`src/rtl/mult_ctrl_pkg.sv`:
```
// Shared definitions for the multi-cycle arithmetic unit controllers.
// The divider controller imports this package as well.
package mult_ctrl_pkg;

  typedef enum logic [1:0] {
    IDLE = 2'd0,
    RUN  = 2'd1,
    DONE = 2'd2
  } state_t;

  // Multiplier run length; the divider overrides MAX_COUNT at instantiation.
  localparam int MAX_COUNT_DEF = 30;

endpackage

```
`src/rtl/iter_counter.sv`:
```
// Programmable iteration sequencer: counts enabled steps after Start and reports
// Busy / Last / Done to the arithmetic unit's control FSM. Supports stall, abort, restart.
module iter_counter
  import mult_ctrl_pkg::*;
#(
  parameter int WIDTH     = 6,
  parameter int MAX_COUNT = MAX_COUNT_DEF
) (
  input  logic             Clk,
  input  logic             Reset,
  input  logic             Start,
  input  logic [WIDTH-1:0] Limit,
  input  logic             Enable,
  input  logic             Abort,
  output logic [WIDTH-1:0] Count,
  output logic             Busy,
  output logic             Last,
  output logic             Done
);

  localparam logic [WIDTH-1:0] MAXC = MAX_COUNT[WIDTH-1:0];

  state_t           state;
  logic [WIDTH-1:0] count;
  logic [WIDTH-1:0] lim;
  logic [WIDTH-1:0] lim_sat;
  logic             at_last;

  assign lim_sat = (Limit > MAXC) ? MAXC : Limit;
  assign at_last = (count == lim - WIDTH'(1));

  always_ff @(posedge Clk) begin
    if (Reset) begin
      state <= IDLE;
      count <= '0;
      lim   <= '0;
    end else if (Abort) begin
      // Abort beats a simultaneous Start; Count is left as the run reached it.
      state <= IDLE;
    end else if (Start) begin
      lim   <= lim_sat;
      count <= '0;
      state <= (lim_sat == '0) ? DONE : RUN;
    end else begin
      case (state)
        RUN: if (Enable) begin
          count <= count + WIDTH'(1);
          if (at_last) state <= DONE;
        end
        DONE:    state <= IDLE;
        default: state <= IDLE;
      endcase
    end
  end

  assign Count = count;
  assign Busy  = (state == RUN);
  assign Done  = (state == DONE);
  assign Last  = (state == RUN) && at_last;

endmodule

```
`config.mk`:
```
export PLATFORM = asap7
export DESIGN_NAME = iter_counter
export DESIGN_NICKNAME = d
export VERILOG_FILES = /design/src/rtl/mult_ctrl_pkg.sv /design/src/rtl/iter_counter.sv
export SDC_FILE = /design/constraint.sdc
export NUM_CORES = 1
export LEC_CHECK = 0
export BUFFER_PORTS_ARGS = -buffer_cell BUFx2_ASAP7_75t_R
export CORE_MARGIN = 1
export CORE_UTILIZATION = 54
export CORNER = WC
export DETAILED_ROUTE_END_ITERATION = 8
export MAX_ROUTING_LAYER = M5
export PLACE_DENSITY = 0.82
export SETUP_SLACK_MARGIN = 2.0
export SLEW_MARGIN = 25
export SYNTH_ARGS = -nofsm -noshare
export SYNTH_HDL_FRONTEND = slang
export SYNTH_SLANG_ARGS = --single-unit
```
`constraint.sdc`:
```
# times in ps, capacitances in fF
create_clock -name Clk -period 460 [get_ports Clk]
set_clock_uncertainty 10 [all_clocks]
set_input_delay 0 -clock Clk [delete_from_list [all_inputs] [get_ports Clk]]
set_output_delay 0 -clock Clk [all_outputs]
set_load 1 [all_outputs]
```
==> impl_results.md, run 1 <==
* Status: complete, but fails checks
* Failing checks: negative hold slack
* I/O Buffers at 19
* Max-cap violation count at 0
* Vias post-DR at 992
* Commonest cells post-synth: INVx1, DFFHQNx1, AO21x1, OR3x1, OA211x2
* 1st-iter DRT viols at 21
* Nets at 147
* Die Y at 6.86 um
* # fillers at 132
* Layout cell share with drive strength beyond 1 at 37.8%
* Most frequent cell after synthesis: INVx1
* Area share of the largest cell type after synthesis at 29.7%
* Worst-path maximum fanout at 5
* Routability cong. at 0.544
* Ant diodes at 0
* Final Slew Violations at 0
* Largest net degree at the start of global routing at 11
* Overflow after GRT at 0
* Top FF cell, synth: DFFHQNx1
* Number of library cell types mapped by synthesis at 26
* FMAX at 2240 MHz
* H-tree levels at 1
* Max clock buf depth at 2
* Sequential area share after synthesis at 29.7%
* Pleak at 195 nW
* Final Critical Period at 446 ps
* Number of synthesized register bits at 13
* Final Hold Vio Count at 1
* Total GRT Usage at 8.44%
* Initial Util at 57.8%
* Residual DRC at 0
* Relative slew margins at 68.0%
* Worst hold slack at -0.679 ps
* Vias in the first global route at 968
* Setup tns final at 0 ps
* Pre-antenna DRT Iters at 2
* Area contributors post-synth: DFFHQNx1, OA211x2, AO21x1
* Synthesized area per cell at 0.116 um2
* CTS buffer count at 3
* Tcrit/Tclk final at 96.9%
* # rows at 17
* Yosys Warn Count at 1
* CTS tree: done
* Die Area at 47.1 um2
* CP Capture Type: output port
* Core Footprint at 22.1 um2
* Hold WC Path Type: in -> reg
* Dpl hpwl at 187 um
* Final ANT Viol Nets at 0
* DR WL/cell at 1.41 um
* CTS sink count at 13
* Synth area leader: DFFHQNx1
* Pwr dens at 3820 nW/um2
* IO Count at 20
* Final setup fails at 0
* Die Wd at 6.86 um
* Vias/cell at 5.87
* Core Util, Final at 70.8%
* Root buf cell: BUFx2
* Worst slew pin tran at 102 ps
* Later-pin clock latency in the skew report at 63 ps
* Worst Setup Start Kind: flip-flop
* Critical Path RT at 450 ps
* Unrepaired setup endpoints after global routing: false
* Cell Area, Synth at 12.8 um2
* Clk pin slew, worst setup/hold paths at 40 ps
* First-pass GRT wire length at 405 um
* Maximum VDD drop at 2.14 mV
* CP Class: reg -> out
* Ys async rst share at 0%
* Critical path arrival at 436 ps
* Synth Instances at 110
* Synthesized net count at 121
* Routed Wire Length at 239 um
* P&R area growth vs syn at 22.4%
stage by stage:
stage	std cells	setup slack (ps)	total power [mW]	cell area, um2
finish	169	14.5	0.0597	15.6
global placement	155	87.6	0.0382	14.5
detailed placement	155	86.9	0.0384	14.5
floorplan	110	80.7	0.0366	12.8
global route	169	3.89	0.0609	15.6
CTS	167	9.64	0.0596	15.5
cell type report:
class	count	area [um2]	area share (%)
inverter	18	0.816	5.23
sequential	13	3.79	24.3
clock buffer	4	0.423	2.71
tap	34	0.991	6.35
timing repair buffer	29	2.11	13.5
multi-input combinational	71	7.48	47.9
cells in the final DEF, fill, tap and decap left out:
cell / n
AO32x1: 1
XOR2x1: 1
NAND2x1: 6
OAI21x1: 1
OR2x2: 2
OA21x2: 3
AND4x1: 2
BUFx2: 32
AND3x2: 1
OR3x1: 9
AO21x1: 9
BUFx10: 1
NOR2x1: 5
INVx1: 17
DFFHQNx1: 13
OA211x2: 7
OR5x1: 3
OR4x1: 4
NOR3x1: 1
INVx3: 1
AOI21x1: 5
AND2x2: 4
AND3x1: 2
XNOR2x1: 4
AOI221x1: 1
registers in the layout (all words and copies together), names as in the netlist:
register and flops:
Count 6, state 2, lim 5
critical path, stage by stage, from the launching register on:
cell and delay, ps:
DFFHQNx1 111, AND3x2 51, AO21x1 33, OA211x2 54
OA211x2 60, AND2x2 34, BUFx2 29
path summary, 6_finish.rpt:
kind,endpoint,from,slack [ps],cells past startpoint
min,state[0],Reset,-0.7,5
min reg2reg,Count[5],Count[5],98,2
max,Last,lim[0],14,6
max reg2reg,Count[4],Count[1],64,5
timing repair:
| action | in CTS | in global routing |
|---|---|---|
| hold buffers | 8 | 0 |
| endpoints found under the setup margin | 0 | 1 |
| gates resized for setup | 0 | 0 |
| setup buffers | 0 | 2 |
| endpoints found under the hold margin | 9 | 0 |
logic make-up (layout without fill, tap and decap cells):
kind of cell / Yosys count / in the layout / synth area share (%)
XOR/XNOR: 5 / 5 / 6.86
AO/OA/AOI/OAI: 27 / 27 / 23.0
flip-flops: 13 / 13 / 29.7
AND/OR/NAND/NOR: 39 / 39 / 28.8
buffers and inverters: 26 / 51 / 11.7
metal layers:
layer	global-route usage (%)	vias up	routed length, um	part of all wire (%)
M7	-	-	0	0
M6	-	0	0	0
M5	2.01	0	6	2.5
M4	2.49	12	17	7.1
M3	14.1	49	126	53
M2	12.8	515	88	37
M1	-	416	-	-
where the power goes:
part	total [mW]	switching (mW)	leakage, nW	internal [mW]
Combinational	0.0101	0.00489	154	0.00508
Clock	0.0215	0.00915	7.07	0.0123
Sequential	0.0281	0.00101	34.0	0.0270
Total	0.0597	0.0150	195	0.0444
Note: power is estimated with default switching activity, not from simulation.
==> run 2: changes to the inputs <==
- ABC_AREA: unset -> 1
- CORE_UTILIZATION: 54 -> 55
- PLACE_DENSITY: 0.82 -> 0.83
- clock period: 460 -> 470 ps (I/O delays scaled with it)
==> impl_results.md, run 2 <==
* Status: finished, final reports clean
* CP Depth at 8 (+2)
* Clk pin slew, worst setup/hold paths at 37 ps (-3 ps)
* Relative slew margins at 67.7% (-0.34 points)
* Top FF cell, synth: DFFHQNx1
* CTS tree: done
* # rows at 18 (+1)
* Worst path cell trace: AND2x2 > NAND2x1 > AOI21x1 > NOR2x1 > NAND2x1 > NOR2x1 > AND2x2 > BUFx2
* Vias/cell at 5.63 (-4.1%)
* CTS buffer count at 3 (unchanged)
* Synthesized net count at 135 (+12%)
* Pwr dens at 3430 nW/um2 (-10%)
* Largest net degree at the start of global routing at 10 (-1)
* Layout cell share with drive strength beyond 1 at 40.0% (+2.2 points)
* Synthesized area per cell at 0.112 um2 (-3.2%)
* Ant diodes at 0 (unchanged)
* 1st-iter DRT viols at 31 (+48%)
* Post-DP Area at 15.5 um2 (+7.4%)
* RR Endpoint: state[1]
* Max FFs per register at 6 (unchanged)
* Slowest stage delay, CP at 122 ps (+11 ps)
* Register-to-Register Setup Slack at 74 ps (+10 ps)
* Worst-path maximum fanout at 6 (+1)
* Initial Util at 57.7% (-0.16 points)
* Number of synthesized register bits at 13 (unchanged)
* Final Critical Period at 434 ps
* Die Wd at 7.03 um (+2.5%)
* Final ANT Viol Nets at 0 (unchanged)
* CTS sink count at 13 (unchanged)
* Later-pin clock latency in the skew report at 61 ps (-2 ps)
* Sequential area share after synthesis at 27.2% (-2.5 points)
* Critical Path Sink: Last
* Critical Path RT at 460 ps (+10 ps)
* Max-cap violation count at 0 (unchanged)
* DR WL/cell at 1.26 um (-11%)
* CP Capture Type: output port
* H-tree levels at 1 (unchanged)
* Dpl hpwl at 191 um (+2.1%)
* CP Class: reg -> out
* Final Power at 0.0581 mW (-2.7%)
* Critical R2R Launch: lim[1]
* Yosys Warn Count at 1 (unchanged)
* Worst Setup Start Kind: flip-flop
* Hold WC Path Type: in -> reg
* Most frequent cells in the layout: BUFx2, INVx1, DFFHQNx1
* Pre-antenna DRT Iters at 2 (unchanged)
* P&R area growth vs syn at 21.5%
* Reg2reg path depth at 9 (+4)
* CP startpoint: lim[1]
* Synth Instances at 124 (+13%)
* Most frequent cell after synthesis: INVx1
* Core Footprint at 24.1 um2 (+9.5%)
* Final Hold Vio Count at 0 (-1)
* Final Cell Area at 16.9 um2 (+8.3%)
* Die Area at 49.4 um2 (+5.0%)
* Vias post-DR at 1075 (+8.4%)
* Maximum VDD drop at 1.72 mV (-20%)
* Pleak at 206 nW (+5.7%)
* Residual DRC at 0 (unchanged)
* FMAX at 2300 MHz
* Synth area leader: DFFHQNx1
* IO Count at 20 (unchanged)
* First-pass GRT wire length at 437 um (+7.9%)
* Tcrit/Tclk final at 92.4%
* Setup tns final at 0 ps (unchanged)
* Root buf cell: BUFx2
* Worst Path Buf+Inv at 1 (unchanged)
* Number of library cell types mapped by synthesis at 29 (+12%)
* Routability cong. at 0.514 (-5.5%)
* Commonest non-fill, non-tap cell in the layout: BUFx2
* Unrepaired setup endpoints after global routing: false
* Core Util, Final at 70.0% (-0.74 points)
* Routed Wire Length at 240 um (+0.42%)
* Final Slew Violations at 0 (unchanged)
* Cell Area, Synth at 13.9 um2 (+9.1%)
* Area share of the largest cell type after synthesis at 27.2% (-2.5 points)
* Overflow after GRT at 0 (unchanged)
* Final setup fails at 0 (unchanged)
* # Post-CTS Setup Buffers at 0 (unchanged)
* Commonest cells post-synth: INVx1, DFFHQNx1, AOI21x1, AO21x1, NAND2x1
* CP max stage cell: DFFHQNx1
* Vias in the first global route at 1107 (+14%)
* Critical path arrival at 424 ps (-11 ps)
* Total GRT Usage at 8.62% (+0.18 points)
* Max clock buf depth at 2 (unchanged)
* Dominant delay contributor by cell family on the critical path: simple AND/OR/NAND/NOR gates
* Area contributors post-synth: DFFHQNx1, AOI21x1, OAI21x1
* Nets at 167 (+14%)
* I/O Buffers at 19 (unchanged)
* Worst slew pin tran at 104 ps (+1.09 ps)
* Die Y at 7.03 um (+2.5%)
* Ys async rst share at 0% (unchanged)
-- run 2: what timing repair did --
item,4_1_cts,5_1_grt
hold buffers,15,0
resized for setup,0,0
endpoints found under the hold margin,9,0
-- run 2: where the power goes --
| group | internal [mW] | switching (mW) | leakage, nW |
|---|---|---|---|
| Clock | 0.00671 | 0.00827 | 3.77 |
| Combinational | 0.00707 | 0.00785 | 168 |
| Sequential | 0.0267 | 0.00131 | 34.2 |
| Total | 0.0405 | 0.0174 | 206 |
-- run 2: routing by layer --
layer	track usage, %	wire [um]	vias to the layer above
M5	1.98	6	0
M2	14.1	93	553
M7	-	0	-
M3	13.6	119	55
M1	-	-	455
M4	2.44	20	12
M6	-	0	0
-- run 2: how the worst min path moves through the flow --
stage | depth (start not counted) | startpoint | end
after global routing | 3 | Limit[2] | lim[2]
after detailed placement | 3 | Enable | state[1]
after global placement | 3 | Enable | state[1]
after CTS | 4 | Start | Count[2]
final | 4 | Start | Count[2]
after floorplan | 2 | Enable | state[1]
-- run 2: area by class of cell --
type,count,area (um2)
timing repair buffer,34,2.48
multi-input combinational,78,8.03
fill,131,7.23
clock buffer,4,0.292
sequential,13,3.79
inverter,26,1.27
tap,36,1.05
-- run 2: per-stage QoR --
stage / instances / setup WS, ps / hold slack [ps]
finish: 191 / 35.5 / 5.75
global route: 191 / 21.3 / 5.93
CTS: 191 / 37.9 / 5.36
detailed placement: 172 / 99.3 / 34.6
global placement: 172 / 102 / 33.9
floorplan: 124 / 118 / 3.11
-- run 2: logic make-up after synthesis --
logic type / after synthesis / share of synthesized area (%)
AO/OA/AOI/OAI: 34 / 26.4
flip-flops: 13 / 27.2
XOR/XNOR: 2 / 2.30
AND/OR/NAND/NOR: 42 / 29.0
buffers and inverters: 33 / 15.1
-- run 2: worst reg2reg max path, stage by stage (launching register included) --
cell and delay [ps]:
DFFHQNx1 122, AND2x2 52, NAND2x1 37, AOI21x1 27
NOR2x1 20, NAND2x1 20, NOR2x1 25, AOI21x1 21
NOR3x1 17, BUFx2 28
==> run 3: changes to the inputs <==
- PLACE_DENSITY: 0.83 -> unset
- PLACE_DENSITY_LB_ADDON: unset -> 0.2
==> impl_results.md, run 3 (same netlist as run 2, synthesis figures left out) <==
* Relative slew margins at 67.6% (about the same)
* Dpl hpwl at 193 um (+1.2%)
* Final Hold Vio Count at 0 (unchanged)
* DR WL/cell at 1.29 um (+2.5%)
* Ant diodes at 0 (unchanged)
* Layout cell share with drive strength beyond 1 at 40.0% (unchanged)
* Residual DRC at 0 (unchanged)
* # Post-CTS Setup Buffers at 0 (unchanged)
* CP Class: reg -> out
* Unrepaired setup endpoints after global routing: false
* Tcrit/Tclk final at 92.1% (-0.32 points)
* Routed Wire Length at 246 um (+2.5%)
* Largest net degree at the start of global routing at 10 (unchanged)
* Hold Buf Count CTS at 15 (unchanged)
* Total GRT Usage at 8.77% (+0.15 points)
* Critical Path RT at 460 ps (about the same)
* Core Util, Final at 70.0% (unchanged)
* Max-cap violation count at 0 (unchanged)
* Status: finished, final reports clean
* Vias post-DR at 1065 (-0.93%)
* Worst-path maximum fanout at 4 (-2)
* P&R area growth vs syn at 21.5% (unchanged)
* Worst slew pin tran at 104 ps (+0.0860 ps)
* Commonest non-fill, non-tap cell in the layout: BUFx2
* Nets at 167 (unchanged)
* Final ANT Viol Nets at 0 (unchanged)
* Routability cong. at 0.577 (+12%)
* Pre-CTS worst setup slack at 98.5 ps (-0.793 ps)
* I/O Buffers at 19 (unchanged)
* Pleak at 206 nW (unchanged)
* # resized after CTS at 0 (unchanged)
* Root buf cell: BUFx2
* Setup ws final at 37.0 ps (+1.52 ps)
* H-tree levels at 1 (unchanged)
* CP Capture Type: output port
* Vias/cell at 5.58 (-0.93%)
* Post-DP Area at 15.5 um2 (unchanged)
* Final Cell Area at 16.9 um2 (unchanged)
* Max clock buf depth at 2 (unchanged)
* Critical path arrival at 423 ps (-2 ps)
* Pwr dens at 3450 nW/um2 (+0.53%)
* Worst Setup Start Kind: flip-flop
* Most frequent cells in the layout: BUFx2, INVx1, DFFHQNx1
* Clk pin slew, worst setup/hold paths at 39 ps (+2 ps)
* Maximum VDD drop at 1.87 mV (+8.9%)
* Wire length on M2 at 100 um (+7.5%)
* Max FFs per register at 6 (unchanged)
* # rows at 18 (unchanged)
* Core Footprint at 24.1 um2 (unchanged)
* Hold WC Path Type: in -> reg
* CTS buffer count at 3 (unchanged)
* Overflow after GRT at 0 (unchanged)
* First-pass GRT wire length at 426 um (-2.5%)
* FMAX at 2310 MHz (+0.35%)
* CTS sink count at 13 (unchanged)
* Initial Util at 57.7% (unchanged)
* Die Y at 7.03 um (unchanged)
* # fillers at 145 (+11%)
* Die Area at 49.4 um2 (unchanged)
* Setup tns final at 0 ps (unchanged)
* Later-pin clock latency in the skew report at 62 ps (about the same)
* M3 wire len at 116 um (-2.5%)
* Final Power at 0.0584 mW (+0.53%)
* M4 WL at 21 um (+5.0%)
* CTS tree: done
* Final setup fails at 0 (unchanged)
* Pre-antenna DRT Iters at 2 (unchanged)
* Final Slew Violations at 0 (unchanged)
* Vias in the first global route at 1077 (-2.7%)
* Final Critical Period at 433 ps (-1.52 ps)
* 1st-iter DRT viols at 20 (-35%)
* IO Count at 20 (unchanged)
* Die Wd at 7.03 um (unchanged)
[run 3: cell counts in the layout (fill, tap and decap cells not counted)]
No cell type changed its count.
[run 3: area by class of cell]
| class | count | area [um2] | area share [%] |
|---|---|---|---|
| clock buffer | 4 | 0.292 | 1.72 |
| inverter | 26 | 1.27 | 7.50 |
| multi-input combinational | 78 | 8.03 | 47.5 |
| sequential | 13 | 3.79 | 22.4 |
| tap | 36 | 1.05 | 6.21 |
| timing repair buffer | 34 | 2.48 | 14.7 |
[run 3: worst paths after layout]
| kind | from | end | slack, ps | cells past startpoint |
|---|---|---|---|---|
| worst max-delay path | lim[2] | Last | 37 | 9 |
| worst min-delay path | Start | Count[3] | 3 | 4 |
| worst max register to register | lim[2] | state[1] | 75 | 10 |
| worst min register to register | lim[1] | lim[1] | 101 | 1 |
[run 3: routing by layer]
layer  GRT usage [%]  up-vias  share of wire, %
M3              14.1       54                47
M2              13.3      543                41
M1                 -      455                 -
M6                 -        0                 0
M4              2.78       13               8.5
M7                 -        -                 0
M5              2.58        0               3.3
[run 3: where the power goes]
group          total, mW  switching, mW  internal, mW
registers         0.0280        0.00131        0.0267
logic             0.0151        0.00787       0.00707
clock network     0.0153        0.00857       0.00672
total             0.0584         0.0178        0.0404
[run 3: per-stage QoR]
step / cells / hold slack, ps
after global routing: 191 / 3.57
after floorplan: 124 / 3.11
after detailed placement: 172 / 35.3
after CTS: 191 / 4.08
final: 191 / 3.10
after global placement: 172 / 35.1
[run 3: worst max-delay path: stages (launching register included)]
cell and delay [ps]:
DFFHQNx1 110, NAND2x1 44, INVx1 22, NAND2x1 36
AOI21x1 26, NOR2x1 20, NAND2x1 19, NOR2x1 24
AND2x2 34, BUFx2 26
